The PDK used here is ASAP7 with modified .lib files: the timing, capacitance and power values were changed, while the .lef, .gds and wire RC files are unchanged. All results below are for the modified .lib, and differ from what the original PDK gives.

## src/rtl/pc_sequencer_pkg.sv

```systemverilog
// Shared processor package: sequencer state encoding
// and the reset fetch address.
package pc_sequencer_pkg;

   localparam logic [1:0] ST_RUN    = 2'b00;
   localparam logic [1:0] ST_FLUSH  = 2'b01;
   localparam logic [1:0] ST_HALTED = 2'b10;

   localparam logic [31:0] RESET_PC_DEFAULT = 32'h0000_0000;

endpackage

```

## src/rtl/branch_target_calc.sv

```systemverilog
// Branch target generation: PC-relative word offset
// or register-absolute, word aligned.
module branch_target_calc #(
   parameter int ADDR_W = 32
) (
   input  logic [ADDR_W-1:0] pc,
   input  logic              target_sel,
   input  logic [15:0]       imm_offset,
   input  logic [ADDR_W-1:0] reg_target,
   output logic [ADDR_W-1:0] target
);

   logic [ADDR_W-1:0] imm_ext;

   // Sign-extend the word offset, scale to bytes, pick the source
   always_comb begin
      imm_ext = ADDR_W'($signed(imm_offset));
      if (target_sel)
         target = {reg_target[ADDR_W-1:2], 2'b00};
      else
         target = pc + (imm_ext << 2);
   end

endmodule

```

## src/rtl/pc_sequencer.sv

```systemverilog
// Fetch PC register and RUN/FLUSH/HALTED sequencing
// with call-link capture.
module pc_sequencer
   import pc_sequencer_pkg::*;
#(
   parameter int              ADDR_W   = 32,
   parameter logic [ADDR_W-1:0] RESET_PC = ADDR_W'(RESET_PC_DEFAULT)
) (
   input  logic              clk,
   input  logic              reset,
   input  logic              branchCondn,
   input  logic              targetSel,
   input  logic [15:0]       immOffset,
   input  logic [ADDR_W-1:0] regTarget,
   input  logic              linkEn,
   input  logic              stall,
   input  logic              halt,
   output logic [ADDR_W-1:0] pc,
   output logic [ADDR_W-1:0] pcPlus4,
   output logic [ADDR_W-1:0] linkAddr,
   output logic              linkValid,
   output logic              flush,
   output logic              halted
);

   logic [1:0]        state;
   logic [ADDR_W-1:0] target;

   branch_target_calc #(
      .ADDR_W(ADDR_W)
   ) u_target (
      .pc        (pc),
      .target_sel(targetSel),
      .imm_offset(immOffset),
      .reg_target(regTarget),
      .target    (target)
   );

   // Next sequential fetch address, wraps naturally
   always_comb begin
      pcPlus4 = pc + ADDR_W'(4);
   end

   // Status outputs decode straight from registered state
   always_comb begin
      flush  = (state == ST_FLUSH);
      halted = (state == ST_HALTED);
   end

   // PC, link and state update: halt > stall > branch > increment
   always_ff @(posedge clk) begin
      if (!reset) begin
         state     <= ST_RUN;
         pc        <= RESET_PC;
         linkAddr  <= '0;
         linkValid <= 1'b0;
      end else begin
         linkValid <= 1'b0;
         case (state)
            ST_RUN: begin
               if (halt) begin
                  state <= ST_HALTED;
               end else if (!stall) begin
                  if (branchCondn) begin
                     pc    <= target;
                     state <= ST_FLUSH;
                     if (linkEn) begin
                        linkAddr  <= pcPlus4;
                        linkValid <= 1'b1;
                     end
                  end else begin
                     pc <= pcPlus4;
                  end
               end
            end
            ST_FLUSH: begin
               if (halt) begin
                  state <= ST_HALTED;
               end else if (!stall) begin
                  pc    <= pcPlus4;
                  state <= ST_RUN;
               end
            end
            ST_HALTED: begin
               state <= ST_HALTED;
            end
            default: begin
               state <= ST_RUN;
            end
         endcase
      end
   end

endmodule
```

## config.mk

```make
export PLATFORM = asap7
export DESIGN_NAME = pc_sequencer
export DESIGN_NICKNAME = d
export VERILOG_FILES = /design/src/rtl/pc_sequencer_pkg.sv /design/src/rtl/branch_target_calc.sv /design/src/rtl/pc_sequencer.sv
export SDC_FILE = /design/constraint.sdc
export NUM_CORES = 1
export LEC_CHECK = 0
export BUFFER_PORTS_ARGS = -buffer_cell BUFx4_ASAP7_75t_R
export CAP_MARGIN = 10
export CORE_MARGIN = 1
export CORE_UTILIZATION = 60
export CORNER = TC
export DETAILED_ROUTE_END_ITERATION = 6
export GPL_ROUTABILITY_DRIVEN = 0
export HOLD_SLACK_MARGIN = 12.0
export PLACE_DENSITY = 0.87
export SLEW_MARGIN = 20
export SYNTH_ARGS = -nofsm -noshare
export SYNTH_HDL_FRONTEND = slang
export SYNTH_SLANG_ARGS = --single-unit
export TC_NLDM_LIB_FILES = /design/modified/asap7sc7p5t_AO_RVT_TT_nldm_211120.lib /design/modified/asap7sc7p5t_INVBUF_RVT_TT_nldm_220122.lib /design/modified/asap7sc7p5t_OA_RVT_TT_nldm_211120.lib /design/modified/asap7sc7p5t_SIMPLE_RVT_TT_nldm_211120.lib /design/modified/asap7sc7p5t_SEQ_RVT_TT_nldm_220123.lib
```

## constraint.sdc

```tcl
# times in ps, capacitances in fF
create_clock -name clk -period 900 [get_ports clk]
set_clock_uncertainty 15 [all_clocks]
set_input_delay 45 -clock clk [delete_from_list [all_inputs] [get_ports clk]]
set_output_delay 45 -clock clk [all_outputs]
set_load 1 [all_outputs]
```

## asap7_excerpts/config.mk

```make
# Some lines of asap7/config.mk
# The design's config.mk overrides what is set with ?=.
export DONT_USE_CELLS          = *x1p*_ASAP7* *xp*_ASAP7*
export DONT_USE_CELLS          += SDF* ICG*
export IO_PLACER_H             ?= M4
export IO_PLACER_V             ?= M5
export PLACE_DENSITY ?= 0.60
export MIN_ROUTING_LAYER       ?= M2
export MIN_CLK_ROUTING_LAYER   ?= M4
export MAX_ROUTING_LAYER       ?= M7
```

## asap7_excerpts/tech.lef

```lef
# Some lines of asap7/lef/asap7_tech_1x_201209.lef
LAYER M2
  TYPE ROUTING ;
  DIRECTION HORIZONTAL ;
  WIDTH 0.018 ;
  PITCH 0.045 0.036 ;
END M2
LAYER M3
  TYPE ROUTING ;
  DIRECTION VERTICAL ;
  PITCH 0.036 ;
  WIDTH 0.018 ;
END M3
LAYER M4
  TYPE ROUTING ;
  DIRECTION HORIZONTAL ;
  PITCH 0.048 ;
  WIDTH 0.024 ;
END M4
LAYER M5
  TYPE ROUTING ;
  DIRECTION VERTICAL ;
  PITCH 0.048 ;
  WIDTH 0.024 ;
END M5
LAYER M6
  TYPE ROUTING ;
  DIRECTION HORIZONTAL ;
  PITCH 0.064 ;
  WIDTH 0.032 ;
END M6
LAYER M7
  TYPE ROUTING ;
  DIRECTION VERTICAL ;
  PITCH 0.064 ;
  WIDTH 0.032 ;
  TYPE ROUTING ;
  DIRECTION VERTICAL ;
END M7
# Some lines of asap7/lef/asap7sc7p5t_28_R_1x_220121a.lef
SITE asap7sc7p5t
  CLASS CORE ;
  SIZE 0.054 BY 0.270 ;
END asap7sc7p5t
```

## asap7_excerpts/setRC.tcl

```tcl
# Some lines of asap7/setRC.tcl
# Resistance in kohm and capacitance in fF, per um of wire. Final timing uses extracted values instead.
set_layer_rc -layer M2 -resistance 4.62311E-02 -capacitance 1.84542E-01
set_layer_rc -layer M3 -resistance 3.63251E-02 -capacitance 1.53955E-01
set_layer_rc -layer M4 -resistance 2.03083E-02 -capacitance 1.89434E-01
set_layer_rc -layer M5 -resistance 1.93005E-02 -capacitance 1.71593E-01
set_layer_rc -layer M6 -resistance 1.18619E-02 -capacitance 1.76146E-01
set_layer_rc -layer M7 -resistance 1.25311E-02 -capacitance 1.47030E-01
set_wire_rc -signal -resistance 3.23151E-02 -capacitance 1.73323E-01
set_wire_rc -clock -resistance 5.13971E-02 -capacitance 1.44549E-01
```

## asap7_excerpts/modified/cells.lib

```liberty
/* Modified .lib (not the original ASAP7 values) */
/* Excerpt of the modified library that the flow read. It holds, for a selection of cell families,
   the type with the most instances after synthesis (run 1). It also covers part of the worst setup
   path after layout (run 1). Some of that path's arcs have their delay table, with only the index
   points near the path's slews and loads. Where several tables fit an arc's edges, the slowest sets
   its delay; tables that set no delay on this path are left out. Further tables are examples, with
   their first few index points only. Units and nominal conditions, the same in each file, are given
   once. Everything else is left out. */
/* /design/modified/asap7sc7p5t_AO_RVT_TT_nldm_211120.lib (modified) */
library (asap7sc7p5t_AO_RVT_TT_nldm_211120) {
  delay_model : table_lookup;
  capacitive_load_unit (1,ff);
  leakage_power_unit : "1pW";
  time_unit : "1ps";
  voltage_unit : "1V";
  nom_voltage : 0.7;
  lu_table_template (delay_template_7x7_x1) {
    variable_1 : input_net_transition;
    variable_2 : total_output_net_capacitance;
  }
  power_lut_template (power_template_7x7_x1) {
    variable_1 : input_transition_time;
    variable_2 : total_output_net_capacitance;
  }
  cell (AO21x1_ASAP7_75t_R) {
    area : 0.08748;
    leakage_power () {
      value : 196.559;
    }
    pin (Y) {
      direction : output;
      function : "(A1 * A2) + (B)";
      timing () {
        related_pin : "A1";
        timing_sense : positive_unate;
        timing_type : combinational;
        cell_rise (delay_template_7x7_x1) {
          index_1 ("5, 10, 20");
          index_2 ("0.72, 1.44");
          values ( \
            "11.1068, 13.2868", \
            "11.8448, 14.0237", \
            "13.2005, 15.3817" \
          );
        }
      }
      internal_power () {
        related_pin : "B";
        when : "(!A1 * !A2)";
        rise_power (power_template_7x7_x1) {
          index_1 ("5, 10, 20");
          index_2 ("0.72, 1.44, 2.88");
          values ( \
            "0.111179, 0.115639, 0.11929", \
            "0.106603, 0.110811, 0.114596", \
            "0.10212, 0.105666, 0.110442" \
          );
        }
      }
    }
    pin (A1) {
      direction : input;
      capacitance : 0.505983;
    }
    pin (A2) {
      direction : input;
      capacitance : 0.518718;
    }
    pin (B) {
      direction : input;
      capacitance : 0.519371;
    }
  }
}
/* /design/modified/asap7sc7p5t_INVBUF_RVT_TT_nldm_220122.lib (modified) */
library (asap7sc7p5t_INVBUF_RVT_TT_nldm_211120) {
  lu_table_template (delay_template_7x7_x1) {
    variable_1 : input_net_transition;
    variable_2 : total_output_net_capacitance;
  }
  cell (BUFx2_ASAP7_75t_R) {
    area : 0.0729;
    leakage_power () {
      value : 154.161;
    }
    pin (Y) {
      direction : output;
      function : "A";
    }
    pin (A) {
      direction : input;
      capacitance : 0.534279;
    }
  }
  cell (BUFx4_ASAP7_75t_R) {
    area : 0.10206;
    pin (Y) {
      direction : output;
      function : "A";
      timing () {
        related_pin : "A";
        timing_sense : positive_unate;
        timing_type : combinational;
        cell_fall (delay_template_7x7_x1) {
          index_1 ("10, 20");
          index_2 ("2.88, 5.76");
          values ( \
            "18.689, 21.1179", \
            "21.0866, 23.5238" \
          );
        }
      }
    }
    pin (A) {
      direction : input;
      capacitance : 0.538751;
    }
  }
  cell (INVx1_ASAP7_75t_R) {
    area : 0.04374;
    leakage_power () {
      value : 51.6704;
    }
    pin (Y) {
      direction : output;
      function : "!A";
      timing () {
        related_pin : "A";
        timing_sense : negative_unate;
        timing_type : combinational;
        cell_rise (delay_template_7x7_x1) {
          index_1 ("5, 10, 20");
          index_2 ("0.72, 1.44");
          values ( \
            "4.42058, 6.2984", \
            "5.56759, 7.43418", \
            "7.41965, 9.7719" \
          );
        }
      }
    }
    pin (A) {
      direction : input;
      capacitance : 0.619928;
    }
  }
}
/* /design/modified/asap7sc7p5t_OA_RVT_TT_nldm_211120.lib (modified) */
library (asap7sc7p5t_OA_RVT_TT_nldm_211120) {
  lu_table_template (delay_template_7x7_x1) {
    variable_1 : input_net_transition;
    variable_2 : total_output_net_capacitance;
  }
  cell (OA211x2_ASAP7_75t_R) {
    area : 0.11664;
    leakage_power () {
      value : 185.382;
    }
    pin (Y) {
      direction : output;
      function : "(A1 * B * C) + (A2 * B * C)";
      timing () {
        related_pin : "A1";
        timing_sense : positive_unate;
        timing_type : combinational;
        cell_rise (delay_template_7x7_x1) {
          index_1 ("5, 10");
          index_2 ("1.44, 2.88, 5.76");
          values ( \
            "21.8813, 25.3636, 31.1777", \
            "23.0533, 26.54, 32.3471" \
          );
        }
      }
    }
    pin (A1) {
      direction : input;
      capacitance : 0.439283;
    }
    pin (A2) {
      direction : input;
      capacitance : 0.465217;
    }
    pin (B) {
      direction : input;
      capacitance : 0.354431;
    }
    pin (C) {
      direction : input;
      capacitance : 0.364009;
    }
  }
}
/* /design/modified/asap7sc7p5t_SIMPLE_RVT_TT_nldm_211120.lib (modified) */
library (asap7sc7p5t_SIMPLE_RVT_TT_nldm_211120) {
  lu_table_template (delay_template_7x7_x1) {
    variable_1 : input_net_transition;
    variable_2 : total_output_net_capacitance;
  }
  power_lut_template (power_template_7x7_x1) {
    variable_1 : input_transition_time;
    variable_2 : total_output_net_capacitance;
  }
  cell (AND2x2_ASAP7_75t_R) {
    area : 0.08748;
    leakage_power () {
      value : 185.735;
    }
    pin (Y) {
      direction : output;
      function : "(A * B)";
      timing () {
        related_pin : "A";
        timing_sense : positive_unate;
        timing_type : combinational;
        cell_rise (delay_template_7x7_x1) {
          index_1 ("5, 10");
          index_2 ("1.44, 2.88, 5.76");
          values ( \
            "11.3805, 13.4791, 17.1251", \
            "12.0899, 14.1822, 17.8422" \
          );
        }
      }
    }
    pin (A) {
      direction : input;
      capacitance : 0.410827;
    }
    pin (B) {
      direction : input;
      capacitance : 0.447374;
    }
  }
  cell (MAJx2_ASAP7_75t_R) {
    area : 0.13122;
    leakage_power () {
      value : 328.39;
    }
    pin (Y) {
      direction : output;
      function : "(A * B) + (A * C) + (B * C)";
      timing () {
        related_pin : "A";
        timing_sense : positive_unate;
        timing_type : combinational;
        cell_rise (delay_template_7x7_x1) {
          index_1 ("5, 10");
          index_2 ("1.44, 2.88, 5.76");
          values ( \
            "13.7381, 16.1759, 20.315", \
            "14.6733, 17.1062, 21.2452" \
          );
        }
      }
    }
    pin (A) {
      direction : input;
      capacitance : 0.507975;
    }
    pin (B) {
      direction : input;
      capacitance : 0.958553;
    }
    pin (C) {
      direction : input;
      capacitance : 0.815159;
    }
  }
  cell (NAND2x1_ASAP7_75t_R) {
    area : 0.08748;
    leakage_power () {
      value : 133.204;
    }
    pin (Y) {
      direction : output;
      function : "(!A) + (!B)";
      timing () {
        related_pin : "A";
        timing_sense : negative_unate;
        timing_type : combinational;
        cell_rise (delay_template_7x7_x1) {
          index_1 ("5, 10, 20");
          index_2 ("0.72, 1.44");
          values ( \
            "8.71676, 11.2067", \
            "10.1577, 12.7294", \
            "13.2306, 15.7538" \
          );
        }
      }
    }
    pin (A) {
      direction : input;
      capacitance : 0.841656;
    }
    pin (B) {
      direction : input;
      capacitance : 0.841781;
    }
  }
  cell (NOR2x1_ASAP7_75t_R) {
    area : 0.08748;
    leakage_power () {
      value : 155.099;
    }
    pin (Y) {
      direction : output;
      function : "(!A * !B)";
      timing () {
        related_pin : "A";
        timing_sense : negative_unate;
        timing_type : combinational;
        cell_rise (delay_template_7x7_x1) {
          index_1 ("5, 10");
          index_2 ("0.72, 1.44, 2.88");
          values ( \
            "6.7422, 8.78036, 12.7955", \
            "7.83449, 9.88874, 13.9248" \
          );
        }
      }
    }
    pin (A) {
      direction : input;
      capacitance : 1.13154;
    }
    pin (B) {
      direction : input;
      capacitance : 1.14941;
    }
  }
  cell (OR3x1_ASAP7_75t_R) {
    area : 0.08748;
    leakage_power () {
      value : 95.8229;
    }
    pin (Y) {
      direction : output;
      function : "(A) + (B) + (C)";
      timing () {
        related_pin : "B";
        timing_sense : positive_unate;
        timing_type : combinational;
        cell_fall (delay_template_7x7_x1) {
          index_1 ("20, 40");
          index_2 ("2.88, 5.76, 11.52");
          values ( \
            "23.4828, 29.4536, 40.5509", \
            "26.135, 32.1252, 43.2168" \
          );
        }
      }
    }
    pin (A) {
      direction : input;
      capacitance : 0.567849;
    }
    pin (B) {
      direction : input;
      capacitance : 0.53094;
    }
    pin (C) {
      direction : input;
      capacitance : 0.531214;
    }
  }
  cell (OR4x1_ASAP7_75t_R) {
    area : 0.10206;
    pin (Y) {
      direction : output;
      function : "(A) + (B) + (C) + (D)";
      timing () {
        related_pin : "A";
        timing_sense : positive_unate;
        timing_type : combinational;
        cell_fall (delay_template_7x7_x1) {
          index_1 ("40, 80");
          index_2 ("2.88, 5.76");
          values ( \
            "29.6901, 36.1019", \
            "35.0765, 41.6789" \
          );
        }
      }
      timing () {
        related_pin : "C";
        timing_sense : positive_unate;
        timing_type : combinational;
        cell_fall (delay_template_7x7_x1) {
          index_1 ("20, 40");
          index_2 ("2.88, 5.76, 11.52, 23.04");
          values ( \
            "28.8367, 35.2429, 46.6715, 68.5514", \
            "31.0607, 37.4541, 48.9028, 70.7594" \
          );
        }
      }
    }
    pin (A) {
      direction : input;
      capacitance : 0.572328;
    }
    pin (B) {
      direction : input;
      capacitance : 0.529781;
    }
    pin (C) {
      direction : input;
      capacitance : 0.525866;
    }
    pin (D) {
      direction : input;
      capacitance : 0.544543;
    }
  }
  cell (TIELOx1_ASAP7_75t_R) {
    area : 0.04374;
    leakage_power () {
      value : 2.6655;
    }
    pin (L) {
      direction : output;
      function : "0";
    }
  }
  cell (XNOR2x1_ASAP7_75t_R) {
    area : 0.17496;
    pin (Y) {
      direction : output;
      function : "(A * B) + (!A * !B)";
      timing () {
        related_pin : "B";
        timing_sense : positive_unate;
        timing_type : combinational;
        when : "A";
        cell_fall (delay_template_7x7_x1) {
          index_1 ("10, 20, 40");
          index_2 ("1.44, 2.88, 5.76");
          values ( \
            "11.6623, 14.07, 18.6239", \
            "13.5651, 15.9664, 20.5252", \
            "16.7212, 19.1717, 23.7295" \
          );
        }
      }
    }
    pin (A) {
      direction : input;
      capacitance : 1.67152;
    }
    pin (B) {
      direction : input;
      capacitance : 1.66799;
    }
  }
  cell (XNOR2x2_ASAP7_75t_R) {
    area : 0.16038;
    leakage_power () {
      value : 435.228;
    }
    pin (Y) {
      direction : output;
      function : "(A * B) + (!A * !B)";
      internal_power () {
        related_pin : "B";
        when : "!A";
        rise_power (power_template_7x7_x1) {
          index_1 ("5, 10");
          index_2 ("1.44, 2.88, 5.76");
          values ( \
            "0.656186, 0.666689, 0.67701", \
            "0.650881, 0.660948, 0.670891" \
          );
        }
      }
    }
    pin (A) {
      direction : input;
      capacitance : 1.06992;
    }
    pin (B) {
      direction : input;
      capacitance : 1.03438;
    }
  }
}
/* /design/modified/asap7sc7p5t_SEQ_RVT_TT_nldm_220123.lib (modified) */
library (asap7sc7p5t_SEQ_RVT_TT_nldm_220123) {
  lu_table_template (delay_template_7x7) {
    variable_1 : input_net_transition;
    variable_2 : total_output_net_capacitance;
  }
  power_lut_template (passive_power_template_7x1) {
    variable_1 : input_transition_time;
  }
  cell (DFFHQNx1_ASAP7_75t_R) {
    area : 0.2916;
    leakage_power () {
      value : 353.795;
    }
    pin (QN) {
      direction : output;
      function : "IQN";
      timing () {
        related_pin : "CLK";
        timing_sense : non_unate;
        timing_type : rising_edge;
        cell_fall (delay_template_7x7) {
          index_1 ("5, 10, 20, 40");
          index_2 ("2.88, 5.76, 11.52");
          values ( \
            "44.2087, 53.5284, 69.0021", \
            "45.5123, 54.8324, 70.3022", \
            "47.9657, 57.2881, 72.7634", \
            "52.1866, 61.5105, 76.9972" \
          );
        }
      }
    }
    pin (CLK) {
      direction : input;
      capacitance : 0.441504;
      internal_power () {
        when : "(!D * !QN)";
        fall_power (passive_power_template_7x1) {
          index_1 ("5, 10, 20");
          values ( \
            "0.614006, 0.610333, 0.604021" \
          );
        }
      }
    }
    pin (D) {
      direction : input;
      capacitance : 0.519704;
    }
    ff (IQN,IQNN) {
      clocked_on : "CLK";
      next_state : "!D";
    }
  }
}
```

# results with the modified .lib
Word level (Yosys, flattened, before mapping)
Cells that the tools add are included.

Flip-flop bits (word level): 67. Logic and storage cells: 40.

Add/subtract/negate cells: 2. Bitwise logic cells: 5. Mux-type cells: 14. Eq/ne operators: 9. Reductions and logical operators: 6.

Operator list (number): 32-bit two-way mux (6); 32-bit one-hot mux with 2 select lines (1); 32-bit by 3-bit adder with 32-bit output (second input constant) (1); 32-bit adder (1); 2-bit two-way mux (5); 5-bit AND reduction (2); 3-bit != test (second input constant) (3); 2-bit != test (second input constant) (4); 2-bit one-hot mux with 3 select lines (1); 1-bit NOT (5); 5-bit OR reduction (1); 3-bit AND reduction (1); 2-bit by 1-bit equality test with 1-bit output (second input constant) (1); 2-bit equality test (second input constant) (1); 2-bit zero test (1); 2-bit nonzero test (1); 1-bit two-way mux (1).

Depth between registers and ports, before layout
Gate-level depths: netlist (run 1).

Depth after elaboration: 6. Gate-level depth with buffers: 14.

By module
A second synthesis (run 1) with hierarchy kept.

Cells, all modules: 894. Area total of the unflattened synthesis: 102.250 um^2.

By module, submodules not included: pc_sequencer (area an instance 62.694 um^2, cells an instance 540, times used 1, sequential area each 19.537 um^2); branch_target_calc (area an instance 39.556 um^2, cells an instance 354, times used 1, sequential area each 0.000 um^2).

Worst setup path after synthesis (run 1)
OpenSTA, ideal clock, no wires.

Path kind: register to register. Start point: register pc[2]. End point: register pc[31]. Cell stages (with the launch flop): 13. Arrival: 280.7 ps. Setup time: 12.5 ps. Slack: 591.8 ps. Buffers on the path: 3. Cell sequence: DFFHQNx1 -> BUFx4f -> OR4x1 -> OR3x1 -> BUFx6f -> OR4x1 -> OR4x1 -> OR3x1 -> BUFx3 -> OR3x1 -> XNOR2x1 -> OA211x2 -> OA31x2.

Elaborated cells on any way between the ends: 9. Those cells by class: add/sub: 2; mux: 7.

RTL lines: start: declaration (line pc_sequencer.sv:18) `output logic [ADDR_W-1:0] pc,`; start signal: assignment (line pc_sequencer.sv:65) `pc <= target;`; start signal: assignment (line pc_sequencer.sv:72) `pc <= pcPlus4;`; start signal: assignment (line pc_sequencer.sv:80) `pc <= pcPlus4;`; 32-bit by 3-bit adder with 32-bit output (*) (line pc_sequencer.sv:41) `pcPlus4 = pc + ADDR_W'(4);`; named net pcPlus4[31] (line pc_sequencer.sv:19) `output logic [ADDR_W-1:0] pcPlus4,`; 32-bit two-way mux (line pc_sequencer.sv:64) `if (branchCondn) begin`; 32-bit two-way mux (line pc_sequencer.sv:63) `end else if (!stall) begin`; 32-bit two-way mux (line pc_sequencer.sv:61) `if (halt) begin`; 32-bit one-hot mux with 2 select lines (*) (line pc_sequencer.sv:59) `case (state)`.

Mark *: on every way through the listed nets, which the timed path passes. The rest lies on a longest branch. The select of a mux whose other input is x is not followed. A chain may end at the register's enable or synchronous reset.

Worst setup path in the final report (run 1)
Start point: register pc[2]. End point: output pcPlus4[31].

Word-level cells in the longest chain between the ends: 1.

RTL lines (line): 32-bit by 3-bit adder with 32-bit output (pc_sequencer.sv:41); end: declaration (pc_sequencer.sv:19).

No other way between the ends.

The excerpt's cells in the synthesized netlist (run 1)
Instances and area: BUFx2 (number 99, area of all instances 7.217 um^2); AO21x1 (number 95, area of all instances 8.311 um^2); INVx1 (number 89, area of all instances 3.893 um^2); OA211x2 (number 64, area of all instances 7.465 um^2); DFFHQNx1 (number 63, area of all instances 18.371 um^2); XNOR2x2 (number 56, area of all instances 8.981 um^2); AND2x2 (number 52, area of all instances 4.549 um^2); NAND2x1 (number 35, area of all instances 3.062 um^2); OR3x1 (number 32, area of all instances 2.799 um^2); NOR2x1 (number 21, area of all instances 1.837 um^2); OR4x1 (number 8, area of all instances 0.816 um^2); MAJx2 (number 3, area of all instances 0.394 um^2); XNOR2x1 (number 1, area of all instances 0.175 um^2); TIELOx1 (number 1, area of all instances 0.044 um^2); types not in the excerpt (26) (number 173, area of all instances 20.966 um^2); all cells (number 792, area of all instances 88.880 um^2).

Slew, load and delay along the final worst setup path (run 1)
With extracted wires. A load is pins plus wire; the timer also models wire resistance, so a delay can differ from the table's value at that load.

Path kind: register to output. Launch clock arrival: 39.9 ps.

Arc by arc: DFFHQNx1 (timing arc CLK to QN, edges rise to fall, wire delay to the input 0.0 ps, slew at the input 15.2 ps, fanout 9, load capacitance 6.65 fF, cell delay 58.3 ps); OR4x1 (timing arc A to Y, edges fall to fall, wire delay to the input 0.5 ps, slew at the input 45.7 ps, fanout 5, load capacitance 4.75 fF, cell delay 34.1 ps); OR3x1 (timing arc B to Y, edges fall to fall, wire delay to the input 0.8 ps, slew at the input 25.9 ps, fanout 7, load capacitance 6.39 fF, cell delay 31.0 ps); OR4x1 (timing arc C to Y, edges fall to fall, wire delay to the input 1.0 ps, slew at the input 30.4 ps, fanout 7, load capacitance 5.95 fF, cell delay 35.9 ps); OR4x1 (timing arc C to Y, edges fall to fall, wire delay to the input 1.9 ps, slew at the input 30.8 ps, fanout 4, load capacitance 3.80 fF, cell delay 31.8 ps); OR3x1 (timing arc C to Y, edges fall to fall, wire delay to the input 0.5 ps, slew at the input 21.9 ps, fanout 8, load capacitance 5.95 fF, cell delay 29.7 ps); OR3x1 (timing arc C to Y, edges fall to fall, wire delay to the input 0.8 ps, slew at the input 28.7 ps, fanout 2, load capacitance 2.22 fF, cell delay 22.9 ps); XNOR2x1 (timing arc B to Y, edges fall to fall, wire delay to the input 0.1 ps, slew at the input 13.6 ps, fanout 3, load capacitance 2.19 fF, cell delay 13.5 ps); BUFx4 (timing arc A to Y, edges fall to fall, wire delay to the input 0.3 ps, slew at the input 11.3 ps, fanout 1, load capacitance 1.40 fF, cell delay 17.7 ps).

Arrival: 320.9 ps. Required time: 840.0 ps. Slack: 519.1 ps.

# results with the modified .lib
==> results of run 1 <==
[state kept, by name, indices dropped and copies added, names as in the netlist]
name	cells
linkValid	1
pc	30
state	2
linkAddr	30
[cell families after synthesis]
logic type	Yosys count
compound gates	249
simple gates	217
buf+inv	191
xor+xnor	67
flops	63
fa+ha+maj	4
other cells	1
[worst max-delay path: cells and delay by family, from the launching register on]
kind / cells / cell delay (ps)
xor+xnor: 1 / 13
simple gates: 6 / 185
buf+inv: 1 / 18
flops: 1 / 58
[worst paths after layout]
kind                  from          end  slack, ps  depth (start not counted)
setup / recovery     pc[2]  pcPlus4[31]        519                          8
hold / removal       stall     state[0]         17                          3
setup reg to reg     pc[2]       pc[31]        571                          9
hold reg to reg   state[1]     state[0]         29                          1
[power by group]
group	total (W)	switching [W]	leakage [nW]	internal (W)
registers	0.000101	0.00000612	21.5	0.0000948
clock network	0.0000616	0.0000331	2.10	0.0000285
logic	0.000108	0.0000417	112	0.0000660
[Yosys cell counts, drive strengths merged, types with 8 or more instances]
cell type	count	area (um2)
OR2	14	1.22
AND3	33	2.89
OR3	32	2.80
XNOR2	57	9.16
XOR2	10	1.60
AO21	95	8.31
AOI21	11	1.28
INV	89	3.89
NOR2	21	1.84
AO22	11	1.44
AO32	14	1.63
AND2	52	4.55
BUF	102	7.57
OR4	8	0.816
AND4	12	1.22
NAND2	35	3.06
OA211	64	7.46
DFFHQN	63	18.4
OAI21	16	1.87
OA21	13	1.33
[layout by cell type (no fill, tap or decap), drive strengths merged, types with 11 or more instances in the layout]
cell | synthesis | layout
OR2 | 14 | 14
BUF | 102 | 157
AO32 | 14 | 14
AND3 | 33 | 33
AOI21 | 11 | 11
NOR2 | 21 | 21
AO21 | 95 | 95
DFFHQN | 63 | 63
OR3 | 32 | 32
AND2 | 52 | 52
XNOR2 | 57 | 57
NAND2 | 35 | 35
INV | 89 | 95
OA21 | 13 | 13
OA211 | 64 | 64
OAI21 | 16 | 16
AND4 | 12 | 12
AO22 | 11 | 11
[area by class of cell]
class	count	area share (%)
clock buffer	10	1.09
clock inverter	6	0.521
inverter	89	3.87
multi-input combinational	537	58.6
sequential	63	18.2
tap	88	2.55
tie	6	0.261
timing repair buffer	147	14.9
[metal layers]
metal  global-route usage (%)  part of all wire [%]  vias to the layer above
M5                       4.01                   4.1                        0
M1                          -                     -                     2817
M3                       24.6                    47                      704
M2                       30.8                    34                     3940
M4                       2.66                    15                      111
M7                          0                     0                        -
M6                          0                     0                        0
[metrics by stage]
step,setup slack [ps],instance area (um2),total power (W),cells,util [%]
6_report,519,101,0.000270,946,70.1
5_1_grt,513,101,0.000277,946,70.1
4_1_cts,524,101,0.000269,946,70.1
3_5_place_dp,569,99.0,0.000210,929,68.9
3_3_place_gp,572,99.0,0.000209,929,68.9
2_1_floorplan,592,89.1,0.000189,797,-
==> summary.txt, run 1 <==
Status
  • Status: complete, no violations

Synthesis
  • Flops & latches, synth: 63
  • XOR/XNOR share of the synthesized area: between 10% and 20%
  • Simple-gate area share of the yosys netlist: roughly 22%
  • Largest family of logic cells by synthesized area: compound AO/OA/AOI/OAI gates
  • Synth Cell Area: just under 90 um2
  • Main synth FF type: DFFHQNx1
  • Syn Area/Cell: 0.112 um2
  • Post-synthesis sequential area ratio: between 20% and 30%
  • Adder-cell share of the synthesized area: less than 1%
  • Mapped Cells: a little under 800
  • Post-synth ARST share: 0%
  • Post-synthesis compound-gate area fraction: 31.4%
  • Distinct cells, synth: 40
  • Yosys warning total: 1

Routing
  • Drt first pass iters: 4
  • WL M4: between 300 and 400 um
  • Number of DRC markers in iteration 0: ~180
  • Antenna-violating nets left: 0
  • DRC Markers: 0
  • Total number of vias: roughly 7600
  • Drt via density: ~8
  • M3 wire length: approximately 1000 um
  • Routed wire length: ~2200 um
  • Wire per inst: ~2.3 um
  • Post-route M2 wirelength: ~740 um

Floorplan
  • Die X: ~14 um
  • Starting density of the core: around three fifths
  • # IOs: between 150 and 200
  • Row count: 44
  • Die height: between 10 and 15 um
  • Die area: approximately 200 um2
  • Core Box Area: ~140 um2

Clock tree
  • Clk pin slew, worst setup/hold paths: between 15 and 20 ps
  • Post-CTS Resized: 0
  • Root Driver: BUFx4
  • Sink Count: 63
  • H-tree depth: 3
  • CTS Buf Count: 9
  • Post-CTS Setup Bufs: 0
  • TritonCTS clock tree: done
  • Hold Buf Count CTS: 1
  • Clk buf depth: 2
  • Worst-skew pair later-pin latency: between 40 and 50 ps

STA
  • Fin crit share: between 40 and 50%
  • Final setup viols: 0
  • Fin Hold WS: around 17 ps
  • Fmax achieved: 2.63 GHz
  • Slew Viols, Final: 0
  • Unrepaired setup endpoints after global routing: false
  • Worst slew pin tran: 156 ps
  • Rel. slew slack: approximately 50%
  • Count of endpoints failing hold in the final timing report: 0
  • TNS Setup: 0 ps
  • Final min period: around 380 ps

GRT
  • First-pass GRT wire length: 3300 um
  • Vias in the first global route: ~6700
  • Global route overflow: 0
  • Largest net degree at the start of global routing: 64
  • GRT Resource Usage Total: 12.8%

Cells and area
  • Area added between synthesis and finish: 13.3%
  • Register Area: ~18 um2
  • Layout cell share with drive strength beyond 1: between 40% and 50%
  • Fill count: ~800
  • Area occupied by multi-input gates: roughly 59 um2
  • Final antenna diode count: 0
  • Total Nets Final: 909

Placement
  • IO buf count: 145
  • DPL Wire Length: 1660 um

Setup path
  • Slowest-stage cell, CP: DFFHQNx1
  • CP Capture Type: output pin
  • WP data arrival: approximately 320 ps
  • WS Path Type: reg2out
  • Slowest stage delay, CP: roughly 58 ps
  • Worst EP required: between 800 and 900 ps
  • Worst Setup Start Kind: register
  • Max FO, Critical Path: 9
  • Critical path cell sequence: OR4x1 > OR3x1 > OR4x1 > OR4x1 > OR3x1 > OR3x1 > XNOR2x1 > BUFx4

Min path
  • Worst min-delay path class: in2reg

Power
  • Max IR drop VDD: slightly above 0.9 mV
  • Leak: about 140 nW
  • PwrDens: roughly 2700 mW/mm2

Job
  • Max_cap viols: 0
No activity file was read; power rests on OpenSTA's default activity.
==> run 2, diff against run 1 <==
--- a/config.mk
+++ b/config.mk
@@ -8,12 +8,12 @@
 export BUFFER_PORTS_ARGS = -buffer_cell BUFx4_ASAP7_75t_R
 export CAP_MARGIN = 10
 export CORE_MARGIN = 1
-export CORE_UTILIZATION = 60
+export CORE_UTILIZATION = 57
 export CORNER = TC
 export DETAILED_ROUTE_END_ITERATION = 6
 export GPL_ROUTABILITY_DRIVEN = 0
 export HOLD_SLACK_MARGIN = 12.0
-export PLACE_DENSITY = 0.87
+export PLACE_DENSITY = 0.83
 export SLEW_MARGIN = 20
 export SYNTH_ARGS = -nofsm -noshare
 export SYNTH_HDL_FRONTEND = slang
==> constraint.sdc (replaced) <==
# times in ps, capacitances in fF
create_clock -name clk -period 380 [get_ports clk]
set_clock_uncertainty 15 [all_clocks]
set_input_delay 19 -clock clk [delete_from_list [all_inputs] [get_ports clk]]
set_output_delay 19 -clock clk [all_outputs]
set_load 1 [all_outputs]
# results with the modified .lib
==> summary.txt, run 2 (same netlist as run 1, synthesis figures left out) <==
Floorplan
  • # IOs: roughly 150
  • Die area: about 210 um2
  • Core Box Area: 151 um2
  • Row count: 45
  • Die X: 14.5 um
  • Starting density of the core: between 50% and 60%
  • Die height: 14.5 um

Power
  • PwrDens: about 6400 mW/mm2
  • Tot Pwr: between 0.0006 and 0.0007 W
  • Max IR drop VDD: 2.37 mV
  • Leak: approximately 140 nW

Routing
  • Antenna-violating nets left: 0
  • WL M4: between 300 and 400 um
  • Drt first pass iters: 4
  • Number of DRC markers in iteration 0: between 200 and 250
  • Routed wire length: around 2200 um
  • Drt via density: 7.91
  • DRC Markers: 0
  • Post-route M2 wirelength: just under 800 um
  • Wire per inst: about 2.3 um
  • M3 wire length: approximately 1100 um
  • Total number of vias: 7692

Cells and area
  • Regs by FF count: linkAddr (30), pc (30), state (2)
  • Area added between synthesis and finish: 15.7%
  • Final antenna diode count: 0
  • Fill count: between 700 and 800
  • Commonest non-fill, non-tap cell in the layout: BUFx4
  • Total Nets Final: just over 900
  • Layout cell share with drive strength beyond 1: roughly 47%
  • Commonest cells after routing, fill and taps aside: BUFx4 (154), AO21x1 (95), INVx1 (89)

Setup path
  • WP data arrival: 313 ps
  • Worst EP required: about 350 ps
  • Worst Setup Start Kind: register
  • Slowest-stage cell, CP: DFFHQNx1
  • Max FO, Critical Path: 9
  • CP bufs+invs: 1
  • Slowest stage delay, CP: approximately 56 ps
  • Critical path cell sequence: OR4x1 > OR3x1 > OR4x1 > OR4x1 > OR3x1 > OR3x1 > XNOR2x1 > BUFx4
  • CP Capture Type: output pin
  • Family with the most delay on the worst path: simple AND/OR/NAND/NOR gates
  • WS Path Type: reg2out

STA
  • Final min period: 347 ps
  • Fin crit share: between 90% and 100%
  • TNS Setup: 0 ps
  • Fmax achieved: between 2 and 3 GHz
  • Final setup viols: 0
  • Worst slew pin tran: 132 ps
  • Unrepaired setup endpoints after global routing: false
  • Rel. slew slack: between 50 and 60%
  • Count of endpoints failing hold in the final timing report: 0
  • Slew Viols, Final: 0

Status
  • Status: complete, no violations

GRT
  • Global route overflow: 0
  • GRT Resource Usage Total: 12.5%
  • First-pass GRT wire length: ~3400 um
  • Vias in the first global route: 6969
  • Largest net degree at the start of global routing: 64

Placement
  • DPL Wire Length: between 1500 and 2000 um
  • IO buf count: 145

Clock tree
  • Clk buf depth: 2
  • H-tree depth: 3
  • TritonCTS clock tree: done
  • Post-CTS Setup Bufs: 0
  • Sink Count: 63
  • Clk pin slew, worst setup/hold paths: 13 ps
  • Root Driver: BUFx4
  • CTS Buf Count: 9
  • Worst-skew pair later-pin latency: ~40 ps

Min path
  • Worst min-delay path class: in2reg

Job
  • Max_cap viols: 0
run 2: changes by cell type in the layout (fill, tap and decap cells not counted):
cell    before  now
BUFx2        1   26
INVx4        2    0
INVx5        2    0
BUFx10       0    1
BUFx3        1    2
BUFx8        1    3
run 2: final timing paths:
path	from	endpoint	slack, ps	cells after the start
max	pc[2]	pcPlus4[31]	33	8
min	regTarget[26]	pc[26]	13	5
max reg2reg	pc[2]	pc[31]	56	9
min reg2reg	state[1]	state[0]	40	2
run 2: metrics by stage:
stage | util, % | std cells | hold slack [ps] | instance area, um2 | setup WS (ps)
finish | 68.1 | 973 | 13.3 | 103 | 32.8
global route | 68.1 | 973 | 12.1 | 103 | 24.9
CTS | 68.1 | 972 | 12.1 | 103 | 34.9
detailed placement | 65.7 | 932 | 23.5 | 99.1 | 60.2
global placement | 65.7 | 932 | 22.5 | 99.1 | 64.8
floorplan | - | 797 | 7.00 | 89.1 | 71.8
run 2: worst register-to-register path, stage delays in order, from the launching register on:
cell	delay (ps)
DFFHQNx1	56
OR4x1	35
OR3x1	31
OR4x1	36
OR4x1	32
OR3x1	29
OR3x1	24
XNOR2x1	14
OA211x2	27
OA31x2	23
run 2: where the power goes:
| part | internal, W | total [W] | switching, W |
|---|---|---|---|
| Combinational | 0.000160 | 0.000261 | 0.000101 |
| Clock | 0.0000916 | 0.000159 | 0.0000672 |
| Sequential | 0.000225 | 0.000240 | 0.0000145 |
run 2: cell type report:
cell class	instances	area (um2)	area share (%)
multi-input combinational	537	59.0	57.4
tap	90	2.62	2.55
sequential	63	18.4	17.9
tie	6	0.262	0.255
timing repair buffer	173	16.9	16.4
clock buffer	13	1.65	1.60
clock inverter	2	0.146	0.142
inverter	89	3.89	3.79
run 2: timing repair:
action,4_1_cts,5_1_grt
hold buffers,25,1
endpoints found under the hold margin,21,2
resized for setup,0,0
run 2: layer usage:
layer	vias to the layer above	share of wire, %	global-route usage, %
M1	2868	-	-
M2	4023	35	30.0
M3	686	47	24.4
M4	111	14	2.40
M5	4	4.1	3.99
M6	0	0.045	0
M7	-	0	0
